<file path="src/rtl/counter_pkg.sv">
// counter_pkg
//   Shared constants and helpers for updown_mod_counter and its
//   next-value sub-module.
//   - MODE_WRAP / MODE_SAT : encodings of the `sat` input
//   - DIR_DOWN / DIR_UP    : encodings of the `up_ndown` input
//   - action_e             : the single action taken on a clock edge
//   - decode_action()      : resolves sclr > en_load > ce > hold
package counter_pkg;

   localparam logic MODE_WRAP = 1'b0;
   localparam logic MODE_SAT  = 1'b1;

   localparam logic DIR_DOWN  = 1'b0;
   localparam logic DIR_UP    = 1'b1;

   typedef enum logic [1:0] {
      ACT_HOLD  = 2'd0,
      ACT_CLEAR = 2'd1,
      ACT_LOAD  = 2'd2,
      ACT_COUNT = 2'd3
   } action_e;

   // Exactly one action per edge; earlier controls mask later ones.
   function automatic action_e decode_action(input logic sclr,
                                             input logic en_load,
                                             input logic ce);
      if (sclr)         return ACT_CLEAR;
      else if (en_load) return ACT_LOAD;
      else if (ce)      return ACT_COUNT;
      else              return ACT_HOLD;
   endfunction

endpackage

</file>
<file path="src/rtl/mod_step_next.sv">
// mod_step_next
//   Combinational next-count and wrap-flag logic for one counting step
//   of a modulo-MODULUS counter, in wrap or saturate mode.
//   Parameters: WIDTH (count width), MODULUS (2..2**WIDTH).
//   Ports:
//     cnt      in  WIDTH  current count (always < MODULUS)
//     step     in  WIDTH  step magnitude (< MODULUS; 0 holds)
//     up_ndown in  1      DIR_UP / DIR_DOWN
//     sat      in  1      MODE_WRAP / MODE_SAT
//     nxt      out WIDTH  count after the step
//     wrap     out 1      step crossed a range boundary (wrapped or clipped)
module mod_step_next
   import counter_pkg::*;
#(
   parameter int WIDTH   = 4,
   parameter int MODULUS = 2 ** WIDTH
) (
   input  logic [WIDTH-1:0] cnt,
   input  logic [WIDTH-1:0] step,
   input  logic             up_ndown,
   input  logic             sat,
   output logic [WIDTH-1:0] nxt,
   output logic             wrap
);

   // One extra bit so that MODULUS itself (up to 2**WIDTH) and cnt+step
   // are representable without overflow.
   localparam logic [WIDTH:0]   MOD_W = (WIDTH+1)'(MODULUS);
   localparam logic [WIDTH-1:0] MAX_V = WIDTH'(MODULUS - 1);

   logic [WIDTH:0] cnt_w;
   logic [WIDTH:0] step_w;
   logic [WIDTH:0] sum;

   assign cnt_w  = {1'b0, cnt};
   assign step_w = {1'b0, step};
   assign sum    = cnt_w + step_w;

   // NOTE: every output gets a default before the branches so no path
   // leaves it unassigned; otherwise synthesis infers a latch.
   always_comb begin
      nxt  = cnt;
      wrap = 1'b0;
      if (up_ndown == DIR_UP) begin
         if (sum < MOD_W) begin
            nxt = sum[WIDTH-1:0];
         end else begin
            wrap = 1'b1;
            nxt  = (sat == MODE_SAT) ? MAX_V : WIDTH'(sum - MOD_W);
         end
      end else begin
         if (cnt >= step) begin
            nxt = cnt - step;
         end else begin
            wrap = 1'b1;
            // cnt < step here, so cnt+MODULUS-step lands inside 0..MODULUS-1.
            nxt  = (sat == MODE_SAT) ? '0 : WIDTH'(cnt_w + MOD_W - step_w);
         end
      end
   end

endmodule

</file>
<file path="src/rtl/updown_mod_counter.sv">
// updown_mod_counter
//   Parametrised up/down modulo counter with synchronous clear, synchronous
//   load (clamped to MODULUS-1), programmable step and wrap/saturate modes.
//   Optional feature macro: UPDOWN_MOD_COUNTER_STICKY_EN adds a sticky
//   wrap flag with its own clear input.
//   Parameters: WIDTH (>=2), MODULUS (2..2**WIDTH).
//   Ports:
//     clk         in  1      rising-edge clock
//     reset       in  1      asynchronous active-low reset
//     sclr        in  1      synchronous clear (highest synchronous priority)
//     en_load     in  1      synchronous load of `load`
//     load        in  WIDTH  load value, clamped to MODULUS-1
//     ce          in  1      count enable
//     up_ndown    in  1      1 up, 0 down
//     step        in  WIDTH  step magnitude, 1..MODULUS-1 (0 holds)
//     sat         in  1      0 wrap, 1 saturate
//     cnt         out WIDTH  registered count
//     wrap        out 1      registered pulse on wrap or saturation clip
//     at_max      out 1      cnt == MODULUS-1
//     at_min      out 1      cnt == 0
//     wrap_clr    in  1      (sticky build) clears wrap_sticky
//     wrap_sticky out 1      (sticky build) latched record of any wrap
module updown_mod_counter
   import counter_pkg::*;
#(
   parameter int WIDTH   = 4,
   parameter int MODULUS = 2 ** WIDTH
) (
   input  logic             clk,
   input  logic             reset,
   input  logic             sclr,
   input  logic             en_load,
   input  logic [WIDTH-1:0] load,
   input  logic             ce,
   input  logic             up_ndown,
   input  logic [WIDTH-1:0] step,
   input  logic             sat,
   output logic [WIDTH-1:0] cnt,
   output logic             wrap,
   output logic             at_max,
   output logic             at_min
`ifdef UPDOWN_MOD_COUNTER_STICKY_EN
  ,input  logic             wrap_clr,
   output logic             wrap_sticky
`endif
);

   localparam logic [WIDTH:0]   MOD_W = (WIDTH+1)'(MODULUS);
   localparam logic [WIDTH-1:0] MAX_V = WIDTH'(MODULUS - 1);

   action_e          action;
   logic [WIDTH-1:0] step_cnt;
   logic             step_wrap;
   logic [WIDTH-1:0] load_clamped;
   logic [WIDTH-1:0] cnt_next;
   logic             wrap_next;

   mod_step_next #(
      .WIDTH   (WIDTH),
      .MODULUS (MODULUS)
   ) u_step (
      .cnt      (cnt),
      .step     (step),
      .up_ndown (up_ndown),
      .sat      (sat),
      .nxt      (step_cnt),
      .wrap     (step_wrap)
   );

   assign action       = decode_action(sclr, en_load, ce);
   assign load_clamped = ({1'b0, load} < MOD_W) ? load : MAX_V;

   always_comb begin
      cnt_next  = cnt;
      wrap_next = 1'b0;
      case (action)
         ACT_CLEAR: cnt_next = '0;
         ACT_LOAD:  cnt_next = load_clamped;
         ACT_COUNT: begin
            cnt_next  = step_cnt;
            wrap_next = step_wrap;
         end
         default:   cnt_next = cnt;
      endcase
   end

   // NOTE: state registers use non-blocking assignments so every flop
   // samples pre-edge values, independent of block ordering.
   always_ff @(posedge clk or negedge reset) begin
      if (!reset) begin
         cnt  <= '0;
         wrap <= 1'b0;
      end else begin
         cnt  <= cnt_next;
         wrap <= wrap_next;
      end
   end

   assign at_max = (cnt == MAX_V);
   assign at_min = (cnt == '0);

`ifdef UPDOWN_MOD_COUNTER_STICKY_EN
   // Set takes precedence so a wrap coinciding with wrap_clr is not lost.
   always_ff @(posedge clk or negedge reset) begin
      if (!reset) begin
         wrap_sticky <= 1'b0;
      end else if (wrap_next) begin
         wrap_sticky <= 1'b1;
      end else if (wrap_clr || sclr) begin
         wrap_sticky <= 1'b0;
      end
   end
`endif

   // Simulation-only guard: a step of MODULUS or more is outside the
   // supported range and would produce counts outside 0..MODULUS-1.
   step_legal: assert property (@(posedge clk) disable iff (!reset)
      (action == ACT_COUNT) |-> ({1'b0, step} < MOD_W));

endmodule
</file>
<file path="config.mk">
export PLATFORM = asap7
export DESIGN_NAME = updown_mod_counter
export DESIGN_NICKNAME = d
export VERILOG_FILES = /design/src/rtl/counter_pkg.sv /design/src/rtl/mod_step_next.sv /design/src/rtl/updown_mod_counter.sv
export SDC_FILE = /design/constraint.sdc
export NUM_CORES = 1
export LEC_CHECK = 0
export BUFFER_PORTS_ARGS = -buffer_cell BUFx2_ASAP7_75t_R
export CELL_PAD_IN_SITES_DETAIL_PLACEMENT = 1
export CELL_PAD_IN_SITES_GLOBAL_PLACEMENT = 1
export CORE_MARGIN = 2.5
export CORE_UTILIZATION = 43
export CORNER = WC
export CTS_CLUSTER_SIZE = 24
export DETAILED_ROUTE_END_ITERATION = 12
export PLACE_DENSITY = 0.95
export SYNTH_ARGS = -nofsm -noshare
export SYNTH_HDL_FRONTEND = slang
export SYNTH_SLANG_ARGS = --single-unit
</file>
<file path="constraint.sdc">
# times in ps, capacitances in fF
create_clock -name clk -period 1077 [get_ports clk]
set_input_delay 53.85 -clock clk [delete_from_list [all_inputs] [get_ports clk]]
set_output_delay 53.85 -clock clk [all_outputs]
set_load 5 [all_outputs]
</file>
==> impl_metrics.toml <==
[status]
status = "finished, final reports clean"

[worst_hold_path]
min_to = "cnt[0]"
worstHoldStart = "sclr"
whs_path_depth = 2
min_path_type = "primary input to flip-flop"

[die]
core_um2 = 21.8
io_pins = 22
fp.dieH_um = 9.81
die_w_um = 9.81
dieArea_um2 = 96.2
start_util_pct = 45.6
std_cell_rows = 17

[flow_run]
cap_violations = 0

[routing]
vias = 767
wl_um = 228
route.detailed.drc = 0
wl_per_cell_um = 1.65
drt_first_pass_iters = 4
vias_per_cell = 5.56
drt_iter0_drc = 18
antenna_left = 0

[synthesis]
synth_cell_types = 34
ys_async_sr_fraction_pct = 100
yosys_warnings = 1
synth_area_um2 = 9.94
seq_area_frac_synth_pct = 19.1
synth.avg_cell_area_um2 = 0.124
synth_seq_cells = 5
synth-main-ff-cell = "DFFASRHQNx1"
syn_inst = 80

[sta]
setup_viol = 0
fmax_mhz = 2030
fin_skew_ps = 2.77
tns_ps = 0
finalHoldViolations = 0
period_share_pct = 45.8
relSlewSlack_pct = 41.1
post-route-min-period_ps = 494
rsz0062_at_grt = "no"
whs_ps = 16.8
slew_viol_final = 0
max_slew.worst_pin.slew_ps = 188

[clock_tree]
htreeDepth = 1
cts_resized = 0
clock-sinks = 5
numCtsBuffers = 3
clk_pin_slew_ps = 18
cts_setup_buffers = 0
cts_tree = "done"
clock-root-buffer = "BUFx2"
insertion_delay_ps = 52
cts_buffer_depth = 2
cts_hold_buf = 1

[placement]
gp_congestion = 0.469
portBuffers = 21
hpwlAfterDp_um = 209

[critical_path]
cp_slowest_cell = "DFFASRHQNx1"
endpoint_kind = "flip-flop"
cp.arrival_ps = 517
critPathMaxFanout = 7
ff2ff_setup_slack_ps = 583
r2r-end = "cnt[1]"
worstReg2RegStart = "cnt[0]"
path_class = "flip-flop to flip-flop"
critPathRequiredTime_ps = 1100
critPathTopFamily = "compound AO/OA/AOI/OAI gates"
cpPeakStageDelay_ps = 123
path_cells = "AND2x2 > FAx1 > AO21x1 > AO221x2 > AO21x1 > OA211x2 > OA211x2"
start_kind = "flip-flop"
worst-r2r-cell-count = 7
cp_num_buf_inv = 0

[global_routing]
grt_max_degree = 10
grt_first_pass_wirelength_um = 389
grt_pass1_vias = 830
grt_overflow = 0
grt.total_usage_pct = 3.13

[pwr]
irDropWorstVdd_v = 0.000508
powerDensity_nw_per_um2 = 1500
total_power_mw = 0.0182
leakagePower_nw = 117

[finish]
syn_to_final_growth_pct = 22.0
layout-drive-gt1-share_pct = 51.9
fin_nets = 123
fillers = 178
n_antenna_cell = 0
[layout by cell type (no fill, tap or decap), types with 2 or more instances in the layout]
| cell type | Yosys | final |
|---|---|---|
| OR3x1 | 2 | 2 |
| AND2x2 | 3 | 3 |
| XNOR2x2 | 3 | 3 |
| OA21x2 | 4 | 4 |
| MAJx2 | 2 | 2 |
| INVx1 | 10 | 10 |
| BUFx2 | 2 | 26 |
| AO21x1 | 7 | 7 |
| TIEHIx1 | 1 | 5 |
| AND3x1 | 3 | 3 |
| FAx1 | 3 | 3 |
| OA211x2 | 6 | 6 |
| XOR2x2 | 2 | 2 |
| AOI21x1 | 3 | 3 |
| DFFASRHQNx1 | 5 | 5 |
| NAND2x1 | 5 | 5 |
[power by group]
part,internal [mW],total [mW],switching [mW]
Clock,0.00289,0.00456,0.00167
Sequential,0.00330,0.00414,0.000832
Combinational,0.00499,0.00953,0.00444
Total,0.0112,0.0182,0.00694
[state kept, by name, indices dropped and copies added (netlist names)]
signal / flops
cnt: 4
wrap: 1
[cells in the mapped netlist, types with 2 or more instances]
library cell | instances | area share [%]
MAJx2 | 2 | 2.6
XNOR2x2 | 3 | 4.8
AO21x1 | 7 | 6.2
INVx1 | 10 | 4.4
OA21x2 | 4 | 4.1
OR3x1 | 2 | 1.8
AND2x2 | 3 | 2.6
FAx1 | 3 | 6.2
AND3x1 | 3 | 2.6
DFFASRHQNx1 | 5 | 19
NAND2x1 | 5 | 4.4
BUFx6f | 2 | 2.9
AOI21x1 | 3 | 3.5
BUFx2 | 2 | 1.5
OA211x2 | 6 | 7.0
XOR2x2 | 2 | 3.2
[layout make-up]
type / instances / area [µm²] / share of cell area, %
flip-flops and latches: 5 / 1.90 / 15.6
multi-input cells: 55 / 6.40 / 52.8
clock buffers: 4 / 0.292 / 2.40
inverters: 13 / 0.729 / 6.01
tie cells: 5 / 0.219 / 1.80
well taps: 34 / 0.991 / 8.17
repair buffers: 22 / 1.60 / 13.2
[through the flow]
step           setup WS [ps]  util [%]  std cells  area [µm²]
2_1_floorplan            556         -         84        10.1
3_3_place_gp             591      53.9        133        11.8
3_5_place_dp             583      53.9        133        11.8
4_1_cts                  582      55.6        138        12.1
5_1_grt                  567      55.6        138        12.1
6_report                 583      55.6        138        12.1
[kinds of logic (layout without fill, tap and decap cells)]
logic type / Yosys count / after routing / share of synthesized area (%)
XOR/XNOR: 5 / 5 / 8.06
flip-flops: 5 / 5 / 19.1
buffers and inverters: 19 / 39 / 16.1
AND/OR/NAND/NOR: 18 / 18 / 16.6
adder cells (fa/ha/maj): 5 / 5 / 8.80
other: 1 / 5 / 0.440
AO/OA/AOI/OAI: 27 / 27 / 30.9
[layer usage]
metal | up-vias | global-route usage [%] | wire, µm | share of wire (%)
M2 | 413 | 5.61 | 81 | 36
M6 | 0 | 0 | 0 | 0
M7 | - | 0 | 0 | 0
M1 | 311 | - | - | -
M4 | 13 | 2.36 | 25 | 11
M5 | 0 | 1.72 | 11 | 4.8
M3 | 30 | 5.77 | 109 | 48
[worst max path at each step]
stage	cells after the start	end	slack, ps	start
finish	7	cnt[1]	583	cnt[0]
global route	7	cnt[1]	567	cnt[0]
CTS	7	cnt[1]	582	cnt[0]
detailed placement	7	cnt[1]	583	cnt[0]
global placement	7	cnt[1]	591	cnt[0]
floorplan	9	cnt[2]	556	cnt[0]
Power figures use the tool's default switching activity.
